--- config.mk ---
export PLATFORM = ihp-sg13g2
export DESIGN_NAME = instr_fetch_unit_flat
export DESIGN_NICKNAME = d
export VERILOG_FILES = /design/src/rtl/instr_fetch_unit_if.sv /design/src/rtl/instr_fetch_unit.sv /design/src/flat_wrapper.sv
export SDC_FILE = /design/constraint.sdc
export NUM_CORES = 1
export LEC_CHECK = 0
export BUFFER_PORTS_ARGS = -buffer_cell sg13g2_buf_2
export CAP_MARGIN = 20
export CORE_AREA = 20 20 172 175
export DETAILED_ROUTE_END_ITERATION = 10
export DIE_AREA = 0 0 192 195
export PLACE_DENSITY = 0.72
export SLEW_MARGIN = 20
export SYNTH_ARGS = -nofsm -noshare
export SYNTH_HDL_FRONTEND = slang
export SYNTH_SLANG_ARGS = --single-unit
--- constraint.sdc ---
create_clock -name clock_50 -period 1.6 [get_ports clock_50]
set_input_delay 0.08 -clock clock_50 [delete_from_list [all_inputs] [get_ports clock_50]]
set_output_delay 0.08 -clock clock_50 [all_outputs]
set_load 0.01 [all_outputs]
--- src/rtl/instr_fetch_unit_if.sv ---
// Instruction-memory read port between the fetch unit (master) and memory (slave).
interface instr_fetch_unit_if;
  logic        imem_req;
  logic [15:0] imem_addr;
  logic        imem_gnt;
  logic        imem_rvalid;
  logic [15:0] imem_rdata;

  modport master (output imem_req, imem_addr, input imem_gnt, imem_rvalid, imem_rdata);
  modport slave  (input imem_req, imem_addr, output imem_gnt, imem_rvalid, imem_rdata);
endinterface

--- src/rtl/instr_fetch_unit.sv ---
// Fetch stage: PC, credit-limited word reads, prefetch FIFO to the core's IR,
// and flush of wrong-path words (buffered and still in flight) on redirect.
module instr_fetch_unit #(
  parameter logic [15:0] RESET_PC = 16'h0000,
  parameter int          DEPTH    = 2
) (
  input  logic               clock_50,
  input  logic               reset,
  instr_fetch_unit_if.master imem,
  output logic [15:0]        IR,
  output logic               ir_valid,
  input  logic               ir_ready,
  input  logic               redirect,
  input  logic [15:0]        redirect_pc,
  input  logic               halt,
  output logic [15:0]        fetch_pc
);
  localparam int AW = (DEPTH > 1) ? $clog2(DEPTH) : 1;
  localparam int CW = AW + 1;

  typedef enum logic {RUN, HALTED} state_t;

  state_t                 r_state;
  logic [15:0]            r_pc;
  logic [DEPTH-1:0][15:0] r_fdata;
  logic [DEPTH-1:0][15:0] r_faddr;
  logic [DEPTH-1:0][15:0] r_aq;
  logic [AW-1:0]          r_wp, r_rp, r_aq_wp, r_aq_rp;
  logic [CW-1:0]          r_cnt, r_out, r_disc;

  logic          w_req, w_issue, w_pop, w_push, w_drop;
  logic [CW:0]   w_used;

  // Buffered words plus requests in flight never exceed DEPTH, so a return always has a slot.
  assign w_used  = {1'b0, r_cnt} + {1'b0, r_out};
  assign w_req   = !reset && (r_state == RUN) && !redirect && (w_used < (CW+1)'(DEPTH));
  assign w_issue = w_req && imem.imem_gnt;
  assign w_pop   = ir_valid && ir_ready;
  assign w_push  = imem.imem_rvalid && !redirect && (r_disc == '0);
  assign w_drop  = imem.imem_rvalid && !redirect && (r_disc != '0);

  assign imem.imem_req  = w_req;
  assign imem.imem_addr = r_pc;
  assign ir_valid       = (r_cnt != '0);
  assign IR             = r_fdata[r_rp];
  assign fetch_pc       = r_faddr[r_rp];

  always_ff @(posedge clock_50) begin
    if (reset) begin
      r_state <= RUN;
      r_pc    <= RESET_PC;
      r_wp    <= '0;
      r_rp    <= '0;
      r_aq_wp <= '0;
      r_aq_rp <= '0;
      r_cnt   <= '0;
      r_out   <= '0;
      r_disc  <= '0;
      for (int i = 0; i < DEPTH; i++) begin
        r_fdata[i] <= '0;
        r_faddr[i] <= RESET_PC;
        r_aq[i]    <= RESET_PC;
      end
    end else begin
      r_state <= halt ? HALTED : RUN;
      r_out   <= r_out + CW'(w_issue) - CW'(imem.imem_rvalid);
      // The address side queue tracks every response, kept or dropped, so it never desyncs.
      if (w_issue) begin
        r_aq[r_aq_wp] <= r_pc;
        r_aq_wp       <= r_aq_wp + 1'b1;
      end
      if (imem.imem_rvalid) r_aq_rp <= r_aq_rp + 1'b1;
      if (redirect) begin
        r_pc   <= redirect_pc;
        r_cnt  <= '0;
        r_rp   <= r_wp;
        r_disc <= r_out - CW'(imem.imem_rvalid);
      end else begin
        if (w_issue) r_pc <= r_pc + 16'd1;
        if (w_drop)  r_disc <= r_disc - 1'b1;
        if (w_push) begin
          r_fdata[r_wp] <= imem.imem_rdata;
          r_faddr[r_wp] <= r_aq[r_aq_rp];
          r_wp          <= r_wp + 1'b1;
        end
        if (w_pop) r_rp <= r_rp + 1'b1;
        r_cnt <= r_cnt + CW'(w_push) - CW'(w_pop);
      end
    end
  end

  a_out_uf:  assert property (@(posedge clock_50) disable iff (reset) imem.imem_rvalid |-> (r_out != '0));
  a_disc_uf: assert property (@(posedge clock_50) disable iff (reset) r_disc <= r_out);
endmodule

--- src/flat_wrapper.sv ---
// flat-port wrapper written by rule: the top's interface ports become plain ports
module instr_fetch_unit_flat 
#(
  parameter logic [15:0] RESET_PC = 16'h0000,
  parameter int          DEPTH    = 2
)
  (clock_50, reset, IR, ir_valid, ir_ready, redirect, redirect_pc, halt, fetch_pc, imem_imem_req, imem_imem_addr, imem_imem_gnt, imem_imem_rvalid, imem_imem_rdata);
  instr_fetch_unit_if imem_i ();
  input  logic clock_50;
  input  logic reset;
  output logic [15:0] IR;
  output logic ir_valid;
  input  logic ir_ready;
  input  logic redirect;
  input  logic [15:0] redirect_pc;
  input  logic halt;
  output logic [15:0] fetch_pc;
  output wire logic [$bits(imem_i.imem_req)-1:0] imem_imem_req;
  output wire logic [$bits(imem_i.imem_addr)-1:0] imem_imem_addr;
  input wire logic [$bits(imem_i.imem_gnt)-1:0] imem_imem_gnt;
  input wire logic [$bits(imem_i.imem_rvalid)-1:0] imem_imem_rvalid;
  input wire logic [$bits(imem_i.imem_rdata)-1:0] imem_imem_rdata;
  assign imem_imem_req = imem_i.imem_req;
  assign imem_imem_addr = imem_i.imem_addr;
  assign imem_i.imem_gnt = imem_imem_gnt;
  assign imem_i.imem_rvalid = imem_imem_rvalid;
  assign imem_i.imem_rdata = imem_imem_rdata;
  instr_fetch_unit #(.RESET_PC(RESET_PC), .DEPTH(DEPTH)) u_core (.clock_50(clock_50), .reset(reset), .imem(imem_i), .IR(IR), .ir_valid(ir_valid), .ir_ready(ir_ready), .redirect(redirect), .redirect_pc(redirect_pc), .halt(halt), .fetch_pc(fetch_pc));
endmodule
==> Word level (Yosys, flattened, before mapping) <==
Cells that the tools add are included.
{ "op_classes": {"reduce_logical": 20, "order_cmp": 7, "n_mux": 20, "add_sub_neg": 12, "bitwise_logic": 2} }
{ "op_table": {"columns": ["cell", "n"], "rows": [
  ["$mux W16", 10],
  ["$bwmux W32", 3],
  ["$demux W16 S1", 2],
  ["$add A16 B1 Y16 const B", 1],
  ["$logic_and A1 B1 Y1", 10],
  ["$reduce_bool A2 Y1", 5],
  ["$lt A1 B2 Y1 const B", 4],
  ["$sub A2 B1 Y2", 3],
  ["$add A1 B1 Y1 const B", 4],
  ["$add A2 B1 Y2", 2],
  ["$mux W2", 2],
  ["$add A2 B2 Y3", 1],
  ["$lt A3 B2 Y1 const B", 1],
  ["$mux W1", 3],
  ["$ge A1 B1 Y1 const B", 2],
  ["$logic_not A1 Y1", 2],
  ["$logic_not A2 Y1", 1],
  ["$not A1 Y1", 2],
  ["$reduce_and A2 Y1", 1],
  ["$reduce_or A2 Y1", 1],
  ["$sub A2 B1 Y2 const B", 1]
]} }
{ "word_totals": {"output_inout_bits": 50, "reg_bits": 123, "word_cells": 76} }

==> Depth between registers and ports, before layout <==
Gate-level depths: netlist of the first run.
{ "depth": {"word_depth": 7, "ltp_mapped": 9, "ltp_nobuf": 5} }

==> Least setup slack after synthesis of the first run <==
Ideal clock, no wire load.
{ "synth_path": {"path_kind": "flip-flop to flip-flop", "from": "register u_core.r_pc[3], in the netlist u_core.imem.imem_addr[3]", "to": "register u_core.r_pc[12], in the netlist u_core.imem.imem_addr[12]", "stages_incl_launch_ff": 8, "arrival_ps": 1040, "setup_ps": 129, "period_less_slack_ps": 1169, "path_slack_ps": 431, "path_cell_list": "dfrbpq_1 > buf_8 > nand4_1 > or2_2 > buf_4 > nor4_1 > xnor2_1 > a21oi_1"} }
{ "synth_between": {"elab_chain_len": 3} }
{ "synth_rtl": {"columns": ["element", "line_no", "text"], "rows": [
  ["start: declaration", "instr_fetch_unit.sv:24", "logic [15:0] r_pc;"],
  ["start signal: assignment", "instr_fetch_unit.sv:74", "r_pc <= redirect_pc;"],
  ["start signal: assignment", "instr_fetch_unit.sv:79", "if (w_issue) r_pc <= r_pc + 16'd1;"],
  ["$add A16 B1 Y16", "instr_fetch_unit.sv:79", null],
  ["$mux W16", "instr_fetch_unit.sv:79", null],
  ["$mux W16", "instr_fetch_unit.sv:73", "if (redirect) begin"]
]} }
No other way between the ends. The select of a mux whose other input is x is not followed.
A chain may end at the register's enable or synchronous reset.

==> Final worst setup path of the first run <==
{ "layout_path": {"from": "input redirect", "to": "register u_core.r_fdata[30] (netlist bit)"} }
{ "layout_between": {"elab_chain_len": 4, "word_cells_on_any_way": 5, "classes_between": "bitwise (1); reduce/logical (4)"} }
{ "layout_rtl": {"columns": ["element", "line_no", "text"], "rows": [
  ["start: declaration", "flat_wrapper.sv:14", "input logic redirect;"],
  ["$logic_not A1 Y1", "instr_fetch_unit.sv:39", "assign w_push = imem.imem_rvalid && !redirect && (r_disc == '0);"],
  ["$logic_and A1 B1 Y1 (2 in series)", "instr_fetch_unit.sv:39", null],
  ["$reduce_and A2 Y1 (no source line) (*)", null, null],
  ["end signal: indexed assignment", "instr_fetch_unit.sv:82", "r_fdata[r_wp] <= imem.imem_rdata;"],
  ["end: declaration", "instr_fetch_unit.sv:25", "logic [DEPTH-1:0][15:0] r_fdata;"]
]} }
Mark *: on every way between the ends. The rest lies on a longest branch, timed or not.

==> run_results.csv, run 1 <==
group,metric,value,unit
global_route,grt_pass1_wl,35.3,mm
detailed_routing,ant_nets,0,
pwr,p_leak,599,nW
sta,tns,0,ns
setup_path,start_kind,"input pin",
logic_synthesis,netlist_area,11300,um2
hold_path,holdPathEnd,"u_core.r_cnt[1]",
logic_synthesis,ys_seq_elements,123,
sta,finalHoldViolCount,0,
logic_synthesis,synthTopCellsByArea,"dfrbpq_1 (53%), nand2_1 (9.0%), mux2_1 (8.2%)",
pwr,vdd_ir_drop_max,0.0115,V
sta,holdWs,0.0345,ns
die,fp.dieArea,37400,um2
sta,drv_slew,0,
die,taps,0,
logic_synthesis,yosysUniqueCellTypes,33,
die,io_pins,89,
hold_path,min_from,"ir_ready",
logic_synthesis,ys_top_cells_by_count,"nand2_1 (140), dfrbpq_1 (123), a21oi_1 (86)",
sta,finClkSkew,0.0122,ns
global_route,track_usage,8.06,%
logic_synthesis,synth_top_area_cell,"dfrbpq_1",
logic_synthesis,ys_warn_count,1,
hold_path,hp-class,"input pin to register",
cells_and_area,syn_to_final_growth,32.2,%
setup_path,reg2reg_to,"u_core.r_fdata[30]",
setup_path,crit_type,"input pin to register",
run_status,violations,"fanout limit",
global_route,grt_max_degree,17,
detailed_routing,firstDrtPassIters,4,
global_route,grt_pass1_vias,5530,
flow_run,cap_violations,0,
sta,relSlewSlack,86.8,%
cts,clk_pin_slew,0.02,ns
cells_and_area,multi_input_area,4540,um2
sta,fin_crit,1.41,ns
die,fp.dieH,195,um
die,start_util,49.3,%
detailed_routing,routedWlPerCell,23.0,um
cts,cts.path.max_buffers,3,
detailed_routing,drt_wl_total,22.4,mm
detailed_routing,vias,5307,
setup_path,cp-end-kind,"register",
global_route,antenna_found_initial,0,
setup_path,r2r-start,"u_core.r_disc[0]",
die,core,22900,um2
setup_path,critical_path_peak_fanout,8,
setup_path,r2r_slack,0.25,ns
sta,max_freq,711,MHz
logic_synthesis,synth.avg_cell_area,17.1,um2
cts,clk_latency,0.37,ns
logic_synthesis,yosysSeqAreaShare,53.2,%
detailed_routing,drc,0,
cts,cts_tree,"done",
setup_path,arrival,1.63,ns
logic_synthesis,synth.most_common_cell,"nand2_1",
hold_path,whs_path_depth,4,
cells_and_area,seqCellArea,6030,um2
die,die_w,192,um
sta,setup_viol,0,
pwr,finalPower,9.04,mW
cells_and_area,num_antenna_cells,0,
place,place_congestion,0.527,
cts,cts_root_buf,"buf_8",
cts,cts_max_level,5,
setup_path,r2r_cells,5,
logic_synthesis,syn_inst,662,
setup_path,cp_data_required_time,1.83,ns
place,io_buffers,88,
logic_synthesis,yosys.area.top_type_share,53.2,%
detailed_routing,vias_per_cell,5.44,
die,row_count,40,
sta,rsz0062_at_grt,"false",
cells_and_area,drive_above_1_share,15.9,%
place,hpwl,16.7,mm
global_route,overflow,0,
cts,postCtsSetupBuffers,0,
sta,tightest_slew,0.331,ns
detailed_routing,drt_iter0_drc,242,
logic_synthesis,synth_ff_type,"dfrbpq_1",
pwr,p_per_area,604,nW/um2
cells_and_area,num-fill-cells,1131,
cells_and_area,nets,1011,
run_status,status,"finished, violations left",
sta,drv_fanout,1,
cts,cts_sinks,123,
cts,cts_buffers,49,
sta,period_share,87.9,%
registers in the layout, summed over array words and instances, names as in the netlist, 2 cells and up:
name,flops
u_core.r_faddr,32
u_core.imem.imem_addr,16
u_core.r_disc,2
u_core.r_out,2
u_core.r_cnt,2
u_core.r_fdata,32
u_core.r_aq,32
through the flow:
step                      setup slack, ns  util, %  cell area (um2)  instances
after floorplan                     0.431        -            12200        784
after global placement              0.282     56.0            12800        885
after detailed placement            0.229     56.0            12800        885
after CTS                           0.205     65.2            15000        975
after global routing               0.0952     65.2            15000        975
final                               0.193     65.2            15000        975
final cells by class:
class	count	share of cell area (%)
sequential	123	40.3
inverter	8	0.291
clock buffer	49	10.1
timing repair buffer	193	12.9
clock inverter	5	0.182
multi-input combinational	474	30.3
tie	123	5.97
repair_timing:
action	CTS	global route
hold endpoints to repair	53	0
hold buffers	36	0
resized for setup	0	0
worst max-delay path, cell delays in order:
cell,delay (ns)
dlygate4sd3_1,0.36
buf_2,0.11
buf_1,0.12
nor4_2,0.28
and2_1,0.27
buf_1,0.23
nand2_1,0.10
a21oi_1,0.09
layer usage:
metal	global-route usage (%)	vias to the layer above	wire length, um
Metal2	20.8	2412	12200
Metal5	0	-	0
Metal4	0.164	0	455
Metal1	-	2816	-
Metal3	12.2	79	9690
cells in the final DEF (no fill, tap or decap), drive strengths merged, types with 3 or more instances in the layout:
cell type    instances
a21oi               87
a221oi               3
o21ai               16
inv                 13
xnor2               10
nor2                84
nand3                4
and2                 5
mux2                51
nor3                41
nor4                 4
buf                206
a22oi                3
nand2b               4
nand4                6
nor2b                3
or2                  3
tiehi              123
dlygate4sd3         36
dfrbpq             123
nand2              142
and3                 3
how the worst max path moves through the flow:
stage                                            to                startpoint  slack (ns)
final                            u_core.r_fdata[30]                  redirect        0.19
after global routing             u_core.r_fdata[30]          imem_imem_rvalid         0.1
after CTS                               fetch_pc[9]               u_core.r_rp        0.20
after detailed placement         u_core.r_faddr[22]                  redirect        0.23
after global placement           u_core.r_fdata[29]                  redirect        0.28
after floorplan           u_core.imem.imem_addr[12]  u_core.imem.imem_addr[3]        0.43
where the power goes:
part / internal [mW] / total, mW / switching [mW]
Clock: 2.97 / 4.13 / 1.16
Combinational: 0.257 / 0.537 / 0.280
Sequential: 4.31 / 4.37 / 0.0637
Total: 7.53 / 9.04 / 1.51
logic make-up (layout without fill, tap and decap cells):
logic type	Yosys count	after routing	share of synthesized area, %
xor gates and xnor gates	12	12	1.54
other	1	123	0.0641
DFF	123	123	53.2
and+or+nand+nor	302	302	21.4
AOI/OAI and AO/OA	109	109	8.98
buffers and inverters	64	255	6.59
muxes	51	51	8.18
Power figures use the tool's default switching activity.
==> inputs of run 2 (changes only) <==
==> constraint.sdc (replaced) <==
create_clock -name clock_50 -period 1.6 [get_ports clock_50]
set_input_delay 0.16 -clock clock_50 [delete_from_list [all_inputs] [get_ports clock_50]]
set_output_delay 0.16 -clock clock_50 [all_outputs]
set_load 0.01 [all_outputs]
==> run 2 against run 1 <==
  * Largest cell class unchanged
  * Critical endpoint is now u_core.r_faddr[18]
  * Largest power group unchanged
  * Utilization fell by 0.74 points
  * Via count fell by 0.98%
  * Global-route usage barely moved
  * The flow still finishes with violations (fanout limit)
  * Combinational power is 3% lower
  * Clock skew is 0.0026 ns higher
==> run_results.csv, run 2 (same netlist as run 1, synthesis figures left out) <==
group,metric,value,unit
cells_and_area,multi_input_area,4540,um2
die,fp.dieArea,37400,um2
cts,cts_root_buf,"buf_8",
setup_path,r2r-start,"u_core.r_cnt[1]",
detailed_routing,firstDrtPassIters,5,
cts,cts_sinks,123,
die,taps,0,
detailed_routing,vias,5255,
sta,rsz0062_at_grt,"false",
cells_and_area,layout_common_cells,"nand2_1 (140), dfrbpq_1 (123), tiehi (123)",
run_status,violations,"fanout limit",
cells_and_area,num-fill-cells,1119,
die,core,22900,um2
die,start_util,49.3,%
setup_path,cp_data_required_time,1.82,ns
cts,cts_max_level,5,
cells_and_area,layout_commonest_cell,"nand2_1",
flow_run,cap_violations,0,
detailed_routing,routedWlPerCell,23.3,um
detailed_routing,vias_per_cell,5.45,
global_route,overflow,0,
cells_and_area,nets,1000,
sta,drv_fanout,1,
setup_path,cp-end-kind,"register",
die,io_pins,89,
sta,fin_crit,1.50,ns
cells_and_area,seqCellArea,6030,um2
detailed_routing,drt_iter0_drc,282,
cells_and_area,syn_to_final_growth,30.7,%
sta,finalHoldViolCount,0,
sta,relSlewSlack,86.3,%
setup_path,cp-startpoint,"imem_imem_rvalid",
pwr,clock_power_share,45.9,%
place,place_congestion,0.534,
run_status,status,"finished, violations left",
cells_and_area,fin_util,64.5,%
die,die_w,192,um
setup_path,critical_path_peak_fanout,8,
sta,setup_viol,0,
cells_and_area,num_antenna_cells,0,
detailed_routing,top_layer,"Metal4",
place,io_buffers,88,
detailed_routing,wl_metal4,636,um
pwr,finalPower,9.04,mW
pwr,combPwrFrac,5.8,%
cts,cts_buffers,49,
place,place_worst_setup_slack,0.127,ns
die,fp.dieH,195,um
sta,period_share,93.6,%
detailed_routing,dr_wl_metal3,9.84,mm
pwr,p_per_area,611,nW/um2
cts,clk_latency,0.37,ns
global_route,grt_pass1_vias,5479,
cells_and_area,reg.largest.list,"u_core.r_aq x32, u_core.r_faddr x32, u_core.r_fdata x32",
place,hpwl,16.7,mm
cells_and_area,drive_above_1_share,16.5,%
hold_path,min_from,"redirect_pc[9]",
cells_and_area,finalInstanceArea,14800,um2
pwr,p_sw_share,16.8,%
global_route,antenna_found_initial,0,
place,place_area,12800,um2
setup_path,arrival,1.72,ns
cts,clk_pin_slew,0.02,ns
setup_path,start_kind,"input pin",
pwr,p_switching,1.52,mW
cts,cts_tree,"done",
sta,max_freq,668,MHz
pwr,seqPwrFrac,48.4,%
global_route,grt_max_degree,17,
pwr,p_leak,607,nW
die,row_count,40,
global_route,track_usage,8.10,%
detailed_routing,drt_wl_total,22.4,mm
global_route,grt_pass1_wl,35.3,mm
sta,tns,0,ns
sta,tightest_slew,0.342,ns
cts,postCtsSetupBuffers,0,
hold_path,hp-class,"input pin to register",
pwr,vdd_ir_drop_max,0.0158,V
setup_path,crit_type,"input pin to register",
detailed_routing,drc,0,
cts,cts.path.max_buffers,3,
detailed_routing,ant_nets,0,
pwr,p_int,7.52,mW
sta,fin_ws,0.103,ns
setup_path,r2r_slack,0.22,ns
sta,drv_slew,0,
detailed_routing,wl_metal2,12.0,mm
sta,finClkSkew,0.0148,ns
==> run 2: power groups by stage <==
| stage | registers (mW) | logic (mW) | clock network (mW) |
|---|---|---|---|
| 2_1_floorplan | 4.38 | 0.335 | 0 |
| 3_3_place_gp | 4.40 | 0.464 | 0 |
| 3_5_place_dp | 4.40 | 0.475 | 0 |
| 4_1_cts | 4.37 | 0.517 | 4.17 |
| 5_1_grt | 4.38 | 0.576 | 4.34 |
| 6_report | 4.37 | 0.520 | 4.14 |
==> run 2: critical path, stage by stage <==
cell,delay [ns]
dlygate4sd3_1,0.36
buf_2,0.11
inv_1,0.08
nor4_2,0.33
and2_1,0.26
buf_1,0.24
nor2_1,0.07
nor3_1,0.11
==> run 2: repair_timing <==
action                                 4_1_cts  5_1_grt
hold buffers                                26        1
gates resized for setup                      0        0
endpoints found under the hold margin       42        1
==> run 2: final timing paths <==
path | end | cells past startpoint
min | u_core.imem.imem_addr[9] | 3
min reg2reg | u_core.r_aq[27] | 2
max | u_core.r_faddr[18] | 8
max reg2reg | u_core.r_aq[25] | 6
==> run 2: through the flow <==
step                      instances  hold WS [ns]
after floorplan                 784         0.250
after global placement          883         0.286
after detailed placement        883         0.291
after CTS                       963      0.000985
after global routing            964       0.00957
final                           964        0.0205
==> run 2: routing by layer <==
layer | global-route usage (%) | up-vias
Metal2 | 20.5 | 2342
Metal1 | - | 2798
Metal4 | 0.0939 | 0
Metal5 | 0 | -
Metal3 | 12.6 | 115
==> run 2: area by class of cell <==
cell class / instances / share of cell area (%)
sequential: 123 / 40.7
timing repair buffer: 182 / 11.9
tie: 123 / 6.03
multi-input combinational: 474 / 30.7
inverter: 8 / 0.294
clock buffer: 49 / 10.2
clock inverter: 5 / 0.184
